===== src/rtl/snn_inference_sequencer.sv =====
// Sequences one spiking-network inference: per timestep, spike generation, queue drain with integration, then leak/fire.
// Strobes are combinational from state; an inference takes (NUM_PIXELS+1)+21*S+1+OUTPUTS+1 cycles per timestep; abort wins over all transitions.
module snn_inference_sequencer #(
  parameter int NUM_PIXELS  = 196,
  parameter int OUTPUTS     = 10,
  parameter int HALF_PIXELS = NUM_PIXELS / 2,
  parameter int TS_W        = 10,
  parameter int ADDR_W      = 10
) (
  input  logic              wb_clk_i,
  input  logic              wb_rst_i,
  input  logic              start,
  input  logic              abort,
  input  logic [TS_W-1:0]   total_timesteps,
  output logic              busy,
  output logic              done,
  output logic [TS_W-1:0]   timestep,
  output logic [ADDR_W-1:0] pix_addr,
  input  logic [7:0]        pix_data,
  input  logic [7:0]        rand_val,
  output logic              rand_step,
  output logic              q_insert,
  output logic [7:0]        q_data,
  input  logic              q_valid,
  input  logic [7:0]        q_head,
  output logic              q_read,
  output logic              w_en,
  output logic              w_bank,
  output logic [ADDR_W-1:0] w_addr,
  input  logic [7:0]        w_data,
  output logic              nrn_op,
  output logic [3:0]        nrn_idx,
  output logic [7:0]        nrn_weight,
  output logic              nrn_we,
  input  logic              nrn_spike,
  output logic              spike_inc
);

  localparam int GEN_W = $clog2(NUM_PIXELS + 1);
  localparam logic [GEN_W-1:0] GEN_LAST = GEN_W'(NUM_PIXELS);
  localparam logic [3:0]       O_LAST   = 4'(OUTPUTS - 1);
  localparam logic [7:0]       HALF_IDX = 8'(HALF_PIXELS);

  typedef enum logic [2:0] {
    S_IDLE, S_GEN, S_DRAIN, S_FETCH, S_INTEG, S_LEAK, S_STEP, S_DONE
  } state_t;

  state_t            state, state_d;
  logic [GEN_W-1:0]  gen_cnt;
  logic [3:0]        o_cnt;
  logic [7:0]        idx;
  logic [TS_W-1:0]   total;
  logic [TS_W-1:0]   ts_next;
  logic              bank_c;
  logic [ADDR_W-1:0] local_idx;

  assign ts_next   = timestep + 1'b1;
  assign bank_c    = (idx >= HALF_IDX);
  assign local_idx = ADDR_W'(idx) - (bank_c ? ADDR_W'(HALF_PIXELS) : '0);

  // Kept outside the main decode so the neuron's combinational spike never loops back through it.
  assign spike_inc = (state == S_LEAK) && !abort && nrn_spike;

  always_comb begin
    state_d    = state;
    pix_addr   = '0;
    rand_step  = 1'b0;
    q_insert   = 1'b0;
    q_data     = '0;
    q_read     = 1'b0;
    w_en       = 1'b0;
    w_bank     = 1'b0;
    w_addr     = '0;
    nrn_op     = 1'b0;
    nrn_idx    = '0;
    nrn_weight = '0;
    nrn_we     = 1'b0;
    case (state)
      S_IDLE: begin
        if (start && total_timesteps != '0) state_d = S_GEN;
      end
      S_GEN: begin
        if (gen_cnt < GEN_LAST) pix_addr = ADDR_W'(gen_cnt);
        // pix_data now holds the pixel addressed on the previous cycle.
        if (gen_cnt != '0) begin
          rand_step = 1'b1;
          if (rand_val < pix_data) begin
            q_insert = 1'b1;
            q_data   = 8'(gen_cnt - 1'b1);
          end
        end
        if (gen_cnt == GEN_LAST) state_d = S_DRAIN;
      end
      S_DRAIN: begin
        if (q_valid) begin
          q_read  = 1'b1;
          state_d = S_FETCH;
        end else begin
          state_d = S_LEAK;
        end
      end
      S_FETCH: begin
        w_en    = 1'b1;
        w_bank  = bank_c;
        w_addr  = local_idx * ADDR_W'(OUTPUTS) + ADDR_W'(o_cnt);
        state_d = S_INTEG;
      end
      S_INTEG: begin
        nrn_idx    = o_cnt;
        nrn_weight = w_data;
        nrn_we     = 1'b1;
        state_d    = (o_cnt == O_LAST) ? S_DRAIN : S_FETCH;
      end
      S_LEAK: begin
        nrn_op  = 1'b1;
        nrn_idx = o_cnt;
        nrn_we  = 1'b1;
        if (o_cnt == O_LAST) state_d = S_STEP;
      end
      S_STEP:  state_d = (ts_next == total) ? S_DONE : S_GEN;
      S_DONE:  state_d = S_IDLE;
      default: state_d = S_IDLE;
    endcase
    if (abort) begin
      state_d    = S_IDLE;
      pix_addr   = '0;
      rand_step  = 1'b0;
      q_insert   = 1'b0;
      q_data     = '0;
      q_read     = 1'b0;
      w_en       = 1'b0;
      w_bank     = 1'b0;
      w_addr     = '0;
      nrn_op     = 1'b0;
      nrn_idx    = '0;
      nrn_weight = '0;
      nrn_we     = 1'b0;
    end
  end

  always_ff @(posedge wb_clk_i) begin
    if (wb_rst_i) state <= S_IDLE;
    else          state <= state_d;
  end

  always_ff @(posedge wb_clk_i) begin
    if (wb_rst_i) begin
      busy     <= 1'b0;
      done     <= 1'b0;
      timestep <= '0;
      total    <= '0;
      gen_cnt  <= '0;
      o_cnt    <= '0;
      idx      <= '0;
    end else if (abort) begin
      busy <= 1'b0;
    end else begin
      case (state)
        S_IDLE: begin
          if (start) begin
            if (total_timesteps == '0) begin
              done <= 1'b1;
            end else begin
              done     <= 1'b0;
              busy     <= 1'b1;
              timestep <= '0;
              total    <= total_timesteps;
              gen_cnt  <= '0;
            end
          end
        end
        S_GEN: gen_cnt <= gen_cnt + 1'b1;
        S_DRAIN: begin
          o_cnt <= '0;
          if (q_valid) idx <= q_head;
        end
        S_INTEG: if (o_cnt != O_LAST) o_cnt <= o_cnt + 1'b1;
        S_LEAK:  if (o_cnt != O_LAST) o_cnt <= o_cnt + 1'b1;
        S_STEP: begin
          timestep <= ts_next;
          gen_cnt  <= '0;
          // busy drops as DONE is entered so it never covers the DONE cycle.
          if (ts_next == total) busy <= 1'b0;
        end
        S_DONE: begin
          done <= 1'b1;
          busy <= 1'b0;
        end
        default: ;
      endcase
    end
  end

endmodule

===== config.mk =====
export PLATFORM = asap7
export DESIGN_NAME = snn_inference_sequencer
export DESIGN_NICKNAME = d
export VERILOG_FILES = /design/src/rtl/snn_inference_sequencer.sv
export SDC_FILE = /design/constraint.sdc
export NUM_CORES = 1
export LEC_CHECK = 0
export BUFFER_PORTS_ARGS = -buffer_cell BUFx2_ASAP7_75t_R
export CAP_MARGIN = 20
export CORE_AREA = 1 1 11.4 11.6
export CORNER = WC
export DETAILED_ROUTE_END_ITERATION = 8
export DIE_AREA = 0 0 12.4 12.6
export GPL_TIMING_DRIVEN = 0
export PLACE_DENSITY = 0.79
export SLEW_MARGIN = 20
export SYNTH_ARGS = -nofsm -noshare
export SYNTH_HDL_FRONTEND = slang
export SYNTH_SLANG_ARGS = --single-unit

===== constraint.sdc =====
# times in ps, capacitances in fF
create_clock -name wb_clk_i -period 741 [get_ports wb_clk_i]
set_input_delay 0 -clock wb_clk_i [delete_from_list [all_inputs] [get_ports wb_clk_i]]
set_output_delay 0 -clock wb_clk_i [all_outputs]
set_load 2 [all_outputs]

==> results.ini, run 1 <==
[global_routing]
grt_pass1_wl_um = 1890
grt-busiest-layer = M3
use_m4 = 0.0290
grtUsagem2 = 0.180
grt.overflow.total = 0
grt_max_degree = 14
grt_usage = 0.0889
use_m3 = 0.187
grt_pass1_vias = 4555

[outcome]
violations = negative setup slack
status = finished, violations left

[clock_network]
clock_latency_ps = 86
clock-sinks = 45
clkTransAtPathRegs_ps = 66
cts_tree = built
cts_htree_levels = 2
cts-root-buf = BUFx2
cts_buffers = 5
clockBufferDepth = 2

[yosys]
synth_seq_cells = 45
synth.cell_area_um2 = 55.9
synthDistinctLibCells = 37
avgSynthCellArea_um2 = 0.114
ys_warn_count = 1
async_flop_share = 0
synth_ff_type = DFFHQNx1
ys_seq_area_frac = 0.235
synthCells = 492

[sta]
worst_pin_slew_ps = 186
min_period_ps = 772
drv_slew = 0
fin_skew_ps = 10.6
setup-tns-final_ps = -60.1
period_share = 1.04
timing.hold.ws_ps = 7.01
rsz0062_at_grt = true
max_freq_mhz = 1300
worst_slack_ps = -30.6
slew_headroom = 0.418
hold_viol_final = 0
setup_violations = 2

[power]
peakVddDrop_mv = 0.904
power_leakage_nw = 1070
p_per_area_nw_per_um2 = 1580

[routing]
drcViolationCount = 0
ant_nets = 0
vias = 4629
routed_wl_um = 1150
vias_per_cell = 6.38
drt_first_pass_iters = 3
dr.first_iter.drc_count = 145
wire_per_inst_um = 1.58

[finish]
drive_above_1_share = 0.516
nFillCells = 598
final_util = 0.658
nets = 700
syn_to_final_growth_pct = 25.4
insertedDiodeCount = 0
layout_common_cells = BUFx2 (197), INVx1 (49), DFFHQNx1 (45)
final_common_cell = BUFx2

[worst_setup_path]
crit_chain = BUFx6f -> AND4x2 -> OA21x2 -> OA21x2 -> NOR2x1 -> FAx1 -> NOR2x1 -> OA21x2 -> NOR2x1 -> OR2x2 -> FAx1 -> INVx1 -> OR5x1 -> OAI21x1 -> BUFx3
start_kind = flop
cp.required_ps = 741
path_depth = 15
path_buf_inv = 3
cp_top_family = simple AND/OR/NAND/NOR gates
path_class = reg -> out
cp_max_fo = 4
worstRegToRegCells = 10
max_stage_delay_ps = 91
end_kind = output port
slowest_stage = DFFHQNx1
arrival_ps = 772

[floorplanning]
initial_utilization = 0.525
die-area_um2 = 156
rows = 38
dieWidth_um = 12.4
fp.coreArea_um2 = 106
ios = 108
die_h_um = 12.6

[placement]
pre_cts_slack_ps = -50.7
gp_congestion = 0.542
dp.final_hpwl_um = 905
io_buffers = 103

[min_path]
whs_path_depth = 4
hold_class = in -> reg

[run]
maxCapViolCount = 0

==> flip-flops by register name, summed over array words and instances (netlist names) <==
| name | cells |
|---|---|
| timestep | 10 |
| total | 10 |
| gen_cnt | 8 |
| idx | 8 |
| o_cnt | 4 |
| state | 3 |
| busy | 1 |
| done | 1 |
==> path summary, 6_finish.rpt <==
path,start,slack [ps],to
max,idx[1],-31,w_addr[9]
min,total_timesteps[4],7,total[4]
max reg2reg,timestep[1],134,busy
min reg2reg,busy,105,busy
==> cells by family after synthesis <==
kind of cell               Yosys count  synth area share
AOI/OAI and AO/OA                  117             0.231
xor gates and xnor gates            33            0.0947
adders and majority gates            7            0.0204
buffers and inverters              107             0.118
DFF                                 45             0.235
other                                1          0.000783
and+or+nand+nor                    182             0.300
==> metrics by stage <==
step                      instance area [µm²]  power, mW  instances
after floorplan                          55.9     0.0769        493
after global placement                   65.6     0.0822        672
after detailed placement                 65.6     0.0825        672
after CTS                                69.7      0.111        721
after global routing                     70.0      0.114        725
final                                    70.0      0.111        725
==> cells in the mapped netlist, types with 3 or more instances <==
cell type,n,share of area
AND2x2,17,0.027
AND3x1,32,0.050
AND4x1,8,0.015
AO21x1,28,0.044
AOI21x1,20,0.042
BUFx2,52,0.068
BUFx6f,3,0.0078
DFFHQNx1,45,0.23
FAx1,3,0.011
INVx1,49,0.038
MAJx2,4,0.0094
NAND2x1,39,0.061
NAND3x1,3,0.0086
NOR2x1,27,0.042
OA211x2,27,0.056
OA21x2,20,0.037
OAI21x1,10,0.021
OAI22x1,4,0.010
OR2x2,12,0.019
OR3x1,26,0.041
OR4x1,9,0.016
OR4x2,3,0.0063
XNOR2x2,25,0.072
XOR2x2,8,0.023
==> repair_timing <==
action                                  CTS  global route
hold endpoints to repair                 31             1
endpoints found under the setup margin    4             3
hold buffers                             26             1
resized for setup                        11             2
pin swaps                                 6             3
setup buffers                            16             3
==> area by class of cell <==
type / instances / area [µm²] / area share
clock buffer: 6 / 0.569 / 0.00812
clock inverter: 1 / 0.0729 / 0.00104
buffer: 57 / 4.56 / 0.0652
timing repair buffer: 149 / 11.1 / 0.158
sequential: 45 / 13.1 / 0.187
multi-input combinational: 339 / 36.1 / 0.516
tie: 2 / 0.0875 / 0.00125
tap: 76 / 2.22 / 0.0316
inverter: 50 / 2.20 / 0.0314
==> where the power goes <==
part | total, mW | switching (mW) | leakage, nW | internal (mW)
Combinational | 0.0232 | 0.0101 | 947 | 0.0121
Sequential | 0.0591 | 0.00108 | 116 | 0.0579
Clock | 0.0285 | 0.0181 | 10.0 | 0.0103
Total | 0.111 | 0.0293 | 1070 | 0.0803
==> routing by layer <==
metal | routed length, µm | up-vias | part of all wire
M1 | - | 1947 | -
M7 | 0 | - | 0
M5 | 64 | 0 | 0.056
M2 | 399 | 2386 | 0.35
M6 | 0 | 0 | 0
M4 | 99 | 76 | 0.086
M3 | 585 | 220 | 0.51
==> tightest hold or removal path, stage by stage <==
cell     delay, ps
BUFx2           23
BUFx2           27
OA211x2         46
BUFx2           29
(Power assumes the default switching activity.)
==> run 2: changes to the inputs <==
--- a/config.mk
+++ b/config.mk
@@ -7,13 +7,16 @@
 export LEC_CHECK = 0
 export BUFFER_PORTS_ARGS = -buffer_cell BUFx2_ASAP7_75t_R
 export CAP_MARGIN = 20
-export CORE_AREA = 1 1 11.4 11.6
+export CELL_PAD_IN_SITES_DETAIL_PLACEMENT = 0
+export CELL_PAD_IN_SITES_GLOBAL_PLACEMENT = 2
+export CORE_AREA = 1 1 14.2 14.4
 export CORNER = WC
 export DETAILED_ROUTE_END_ITERATION = 8
-export DIE_AREA = 0 0 12.4 12.6
+export DIE_AREA = 0 0 15.2 15.4
 export GPL_TIMING_DRIVEN = 0
-export PLACE_DENSITY = 0.79
+export PLACE_DENSITY_LB_ADDON = 0.1
 export SLEW_MARGIN = 20
 export SYNTH_ARGS = -nofsm -noshare
 export SYNTH_HDL_FRONTEND = slang
 export SYNTH_SLANG_ARGS = --single-unit
+export TNS_END_PERCENT = 10
==> run 2 against run 1 <==
Net effect: the flow still finishes with violations (negative setup slack); clock skew shrank 5.8 ps; clock power up 9.8%; sequential cell count is the same; total power increased by 2.7%; design area is 0.73% higher; utilization shrank 25 points; hold slack worse by 2.0 ps; non-clock buffer count down 2; fmax increased by 1.7%.
==> results.ini, run 2 (same netlist as run 1, synthesis figures left out) <==
[clock_network]
clock_latency_ps = 85  ; about the same
cts_tree = built
cts_htree_levels = 2  ; unchanged
clock-sinks = 45  ; unchanged
cts_buffers = 5  ; unchanged
cts-root-buf = BUFx4
clockBufferDepth = 2  ; unchanged
clkTransAtPathRegs_ps = 39  ; -27 ps

[worst_setup_path]
arrival_ps = 759  ; -13 ps
path_class = reg -> out
worstRegToRegCells = 10  ; unchanged
r2r_start = timestep[1]
max_stage_delay_ps = 85  ; -6 ps
crit_chain = BUFx6f -> AND4x2 -> OA21x2 -> OA21x2 -> NOR2x1 -> FAx1 -> NOR2x1 -> OA21x2 -> NOR2x1 -> OR2x2 -> FAx1 -> BUFx3 -> OA21x2 -> OA21x2 -> BUFx6f
start_kind = flop
slowest_stage = DFFHQNx1
r2r_end = busy
end_kind = output port
cp_max_fo = 4  ; unchanged
r2r_slack_ps = 134  ; about the same
cp_common_cell = OA21x2
cp.required_ps = 741  ; about the same

[global_routing]
grt_usage = 0.0685  ; -0.0204
grt_pass1_vias = 4622  ; +1.5%
grt_max_degree = 13  ; -1
grt_pass1_wl_um = 2080  ; +10%
grt.overflow.total = 0  ; unchanged

[power]
comb_power_share = 0.204  ; -0.005
power_leakage_nw = 1070  ; -0.60%
peakVddDrop_mv = 0.596  ; -34%
total_power_mw = 0.114  ; +2.7%
power_frac_clock = 0.275  ; +0.018
power_switching_mw = 0.0300  ; +2.3%
p_seq_frac = 0.521  ; -0.012
p_sw_frac = 0.264  ; -0.000953
p_per_area_nw_per_um2 = 1610  ; +1.9%
p_int_mw = 0.0826  ; +2.8%

[routing]
wire_per_inst_um = 1.77  ; +12%
vias = 4663  ; +0.73%
dr.first_iter.drc_count = 115  ; -21%
vias_per_cell = 6.25  ; -2.1%
routed_wl_um = 1320  ; +15%
drcViolationCount = 0  ; unchanged
drt_first_pass_iters = 4  ; +1
ant_nets = 0  ; unchanged

[sta]
slew_headroom = 0.580  ; +0.162
drv_slew = 0  ; unchanged
hold_viol_final = 0  ; unchanged
rsz0062_at_grt = true
max_freq_mhz = 1320  ; +1.7%
worst_slack_ps = -17.7  ; +12.8 ps
fin_skew_ps = 4.82  ; -5.81 ps
min_period_ps = 759  ; -12.8 ps
period_share = 1.02  ; -0.0173
worst_pin_slew_ps = 134  ; -51.9 ps
setup_violations = 2  ; unchanged

[outcome]
status = finished, violations left
violations = negative setup slack

[min_path]
whs_path_depth = 5  ; +1
hold-path-endpoint = gen_cnt[6]
hold_path.startpoint = wb_rst_i
hold_class = in -> reg

[run]
maxCapViolCount = 0  ; unchanged

[floorplanning]
rows = 49  ; +29%
initial_utilization = 0.322  ; -0.203
ios = 108  ; unchanged
dieWidth_um = 15.2  ; +23%
fp.coreArea_um2 = 174  ; +63%
die_h_um = 15.4  ; +22%
die-area_um2 = 234  ; +50%

[placement]
dp.final_hpwl_um = 1030  ; +14%
gp_congestion = 0.538  ; -0.61%
io_buffers = 103  ; unchanged

[finish]
drive_above_1_share = 0.517  ; +0.000797
largestRegisters = timestep (10), total (10)
syn_to_final_growth_pct = 26.3
insertedDiodeCount = 0  ; unchanged
final_common_cell = BUFx2
final_util = 0.406  ; -0.252
layout_common_cells = BUFx2 (195), INVx1 (48), DFFHQNx1 (45)
nets = 698  ; -0.29%

==> run 2: cell types whose count changed in the layout (fill, tap and decap cells not counted), sizes merged <==
cell,change
INV,-1
==> run 2: worst max-delay path by stage <==
stage,from,endpoint,slack [ps],cells past startpoint
detailed placement,idx[1],w_addr[9],-56,13
floorplan,idx[1],w_addr[9],21,14
global route,idx[1],w_addr[9],-55,13
global placement,idx[1],w_addr[9],-55,13
finish,idx[1],w_addr[8],-18,15
CTS,idx[1],w_addr[9],-21,15
==> run 2: routing by layer <==
metal | up-vias | wire [µm] | global-route usage
M2 | 2457 | 526 | 0.144
M6 | 0 | 0 | 0
M4 | 80 | 79 | 0.0192
M5 | 0 | 78 | 0.0304
M3 | 182 | 635 | 0.139
M1 | 1944 | - | -
M7 | - | 0 | 0
==> run 2: timing repair <==
item,in CTS,in global routing
pin swaps,12,1
resized for setup,12,0
hold endpoints to repair,30,0
hold buffers,25,0
setup endpoints to repair,6,3
setup buffers,19,0
==> run 2: metrics by stage <==
stage	hold WS, ps	cells	worst slack (ps)	setup TNS, ps	instance area, µm²
finish	5.04	746	-17.7	-35.2	70.6
detailed placement	50.9	694	-56.3	-142	66.3
global route	6.05	746	-54.8	-142	70.6
CTS	1.74	746	-21.2	-41.1	70.6
global placement	48.8	694	-55.2	-136	66.3
floorplan	26.4	493	20.7	0	55.9
==> run 2: final cells by class <==
class | count | area [µm²]
Tap cell | 98 | 2.86
Inverter | 50 | 2.22
Tie cell | 2 | 0.0875
Buffer | 57 | 4.56
Multi-Input combinational cell | 339 | 36.1
Timing Repair Buffer | 147 | 10.8
Fill cell | 990 | 103
Clock buffer | 8 | 0.729
Sequential cell | 45 | 13.1
==> run 2: worst max-delay path: cells and delay by family (launching register included) <==
kind | cells | cell delay [ps]
buffers and inverters | 3 | 102
adder cells (fa/ha/maj) | 2 | 130
AO/OA/AOI/OAI | 5 | 187
AND/OR/NAND/NOR | 5 | 169
flip-flops | 1 | 85
==> run 2: power groups by stage <==
| stage | sequential [mW] | clock [mW] | combinational (mW) |
|---|---|---|---|
| 6_report | 0.0592 | 0.0313 | 0.0232 |
| 5_1_grt | 0.0592 | 0.0337 | 0.0246 |
| 4_1_cts | 0.0591 | 0.0325 | 0.0234 |
| 3_5_place_dp | 0.0615 | 0 | 0.0213 |
| 3_3_place_gp | 0.0616 | 0 | 0.0213 |
| 2_1_floorplan | 0.0613 | 0 | 0.0155 |
==> run 3: changes to the inputs <==
--- a/config.mk
+++ b/config.mk
@@ -15,6 +15,7 @@
 export DIE_AREA = 0 0 15.2 15.4
 export GPL_TIMING_DRIVEN = 0
 export PLACE_DENSITY_LB_ADDON = 0.1
+export RECOVER_POWER = 50
 export SLEW_MARGIN = 20
 export SYNTH_ARGS = -nofsm -noshare
 export SYNTH_HDL_FRONTEND = slang
==> run 3 against run 2 <==
Net effect: the run still ends with negative setup slack unresolved; sequential power hardly changed; clock power hardly changed; clock skew hardly changed; register-to-register slack worse by 7 ps; design area is 0.14% lower; utilization is 0.059 points lower; die area stayed put; sequential share of layout area hardly changed; critical endpoint unchanged.
==> results.ini, run 3 (same netlist as run 1, synthesis figures left out) <==
[outcome]
status = finished, violations left
violations = negative setup slack

[routing]
vias = 4666  ; +0.064%
dr.first_iter.drc_count = 115  ; unchanged
drcViolationCount = 0  ; unchanged
wl_m4_um = 79  ; unchanged
wire_per_inst_um = 1.77  ; unchanged
routed_wl_um = 1320  ; unchanged
vias_per_cell = 6.25  ; about the same
ant_nets = 0  ; unchanged
m3_length_um = 635  ; unchanged
wl_m2_um = 525  ; -0.19%
drt_first_pass_iters = 4  ; unchanged

[power]
power_leakage_nw = 1060  ; -0.44%
p_per_area_nw_per_um2 = 1610  ; +0.14%
peakVddDrop_mv = 0.595  ; about the same

[clock_network]
clkTransAtPathRegs_ps = 39  ; about the same
cts-root-buf = BUFx4
cts_htree_levels = 2  ; unchanged
cts_tree = built
clockBufferDepth = 2  ; unchanged
clock-sinks = 45  ; unchanged
clock_latency_ps = 85  ; about the same
cts_buffers = 5  ; unchanged

[worst_setup_path]
end_kind = output port
path_buf_inv = 3  ; unchanged
arrival_ps = 759  ; about the same
start_kind = flop
worstRegToRegCells = 11  ; +1
slowest_stage = DFFHQNx1
max_stage_delay_ps = 85  ; about the same
path_class = reg -> out
cp.required_ps = 741  ; about the same
cp_max_fo = 4  ; unchanged
path_depth = 15  ; unchanged
cp_top_family = compound AO/OA/AOI/OAI gates
cp_common_cell = OA21x2
crit_chain = BUFx6f -> AND4x2 -> OA21x2 -> OA21x2 -> NOR2x1 -> FAx1 -> NOR2x1 -> OA21x2 -> NOR2x1 -> OR2x2 -> FAx1 -> BUFx3 -> OA21x2 -> OA21x2 -> BUFx6f

[floorplanning]
initial_utilization = 0.322  ; unchanged
die_h_um = 15.4  ; unchanged
rows = 49  ; unchanged
die-area_um2 = 234  ; unchanged
ios = 108  ; unchanged
dieWidth_um = 15.2  ; unchanged
fp.coreArea_um2 = 174  ; unchanged

[sta]
hold_viol_final = 0  ; unchanged
drv_slew = 0  ; unchanged
min_period_ps = 759  ; +0.00160 ps
rsz0062_at_grt = true
slew_headroom = 0.581  ; about the same
setup_violations = 2  ; unchanged
setup-tns-final_ps = -35.2  ; -0.00330 ps
worst_slack_ps = -17.7  ; -0.00160 ps
period_share = 1.02  ; about the same
fin_skew_ps = 4.84  ; +0.0160 ps
max_freq_mhz = 1320  ; about the same
worst_pin_slew_ps = 134  ; -0.0205 ps

[finish]
drive_above_1_share = 0.517  ; unchanged
insertedDiodeCount = 0  ; unchanged
largestRegisters = timestep (10), total (10)
final_util = 0.406  ; -0.000588
syn_to_final_growth_pct = 26.1
nets = 698  ; unchanged
final_common_cell = BUFx2
layout_common_cells = BUFx2 (198), INVx1 (48), DFFHQNx1 (45)

[global_routing]
grt.overflow.total = 0  ; unchanged
grt_max_degree = 13  ; unchanged
grt_pass1_vias = 4622  ; unchanged
grt_pass1_wl_um = 2080  ; unchanged
grt_usage = 0.0685  ; unchanged

[placement]
gp_congestion = 0.538  ; unchanged
dp.final_hpwl_um = 1030  ; unchanged
pre_cts_slack_ps = -56.3  ; unchanged
io_buffers = 103  ; unchanged

[run]
maxCapViolCount = 0  ; unchanged

[min_path]
hold_class = in -> reg
whs_path_depth = 5  ; unchanged

-- run 3: cell types whose count changed in the layout (fill, tap and decap cells not counted) --
cell / previous run / this run
BUFx2: 195 / 198
BUFx3: 6 / 4
BUFx6f: 6 / 5
-- run 3: cell type report --
| cell class | instances | area (µm²) |
|---|---|---|
| Buffer | 57 | 4.46 |
| Clock buffer | 8 | 0.729 |
| Fill cell | 992 | 103 |
| Inverter | 50 | 2.22 |
| Multi-Input combinational cell | 339 | 36.1 |
| Sequential cell | 45 | 13.1 |
| Tap cell | 98 | 2.86 |
| Tie cell | 2 | 0.0875 |
| Timing Repair Buffer | 147 | 10.8 |
-- run 3: worst min-delay path, delay by kind of cell --
family,cells,cell delay [ps]
AO/OA/AOI/OAI,1,30
buffers and inverters,4,84
-- run 3: final timing paths --
kind	from	end	slack (ps)
worst min-delay path	wb_rst_i	gen_cnt[6]	5
worst max-delay path	idx[1]	w_addr[8]	-18
worst min register to register	busy	busy	105
worst max register to register	timestep[0]	busy	127
-- run 3: report_power, final --
group          total (mW)  switching (mW)  internal (mW)
sequential         0.0592         0.00116         0.0579
clock              0.0313          0.0186         0.0126
combinational      0.0232          0.0102         0.0120
total               0.114          0.0300         0.0826
-- run 3: repair_timing --
item                                    CTS  global route
setup buffers                            19             0
endpoints found under the setup margin    6             3
hold endpoints to repair                 30             0
gates resized for setup                  12             0
hold buffers                             25             0
pin swaps                                12             1
-- run 3: per-layer routing --
metal  GRT usage  part of all wire
M7             0                 0
M6             0                 0
M5        0.0304             0.059
M4        0.0192             0.060
M3         0.139              0.48
M2         0.144              0.40
-- run 3: stage by stage --
step / hold slack [ps] / total power [mW] / area, µm² / std cells
2_1_floorplan: 26.4 / 0.0769 / 55.9 / 493
3_3_place_gp: 48.8 / 0.0828 / 66.3 / 694
3_5_place_dp: 50.9 / 0.0829 / 66.3 / 694
4_1_cts: 1.74 / 0.115 / 70.6 / 746
5_1_grt: 6.05 / 0.117 / 70.5 / 746
6_report: 5.04 / 0.114 / 70.5 / 746
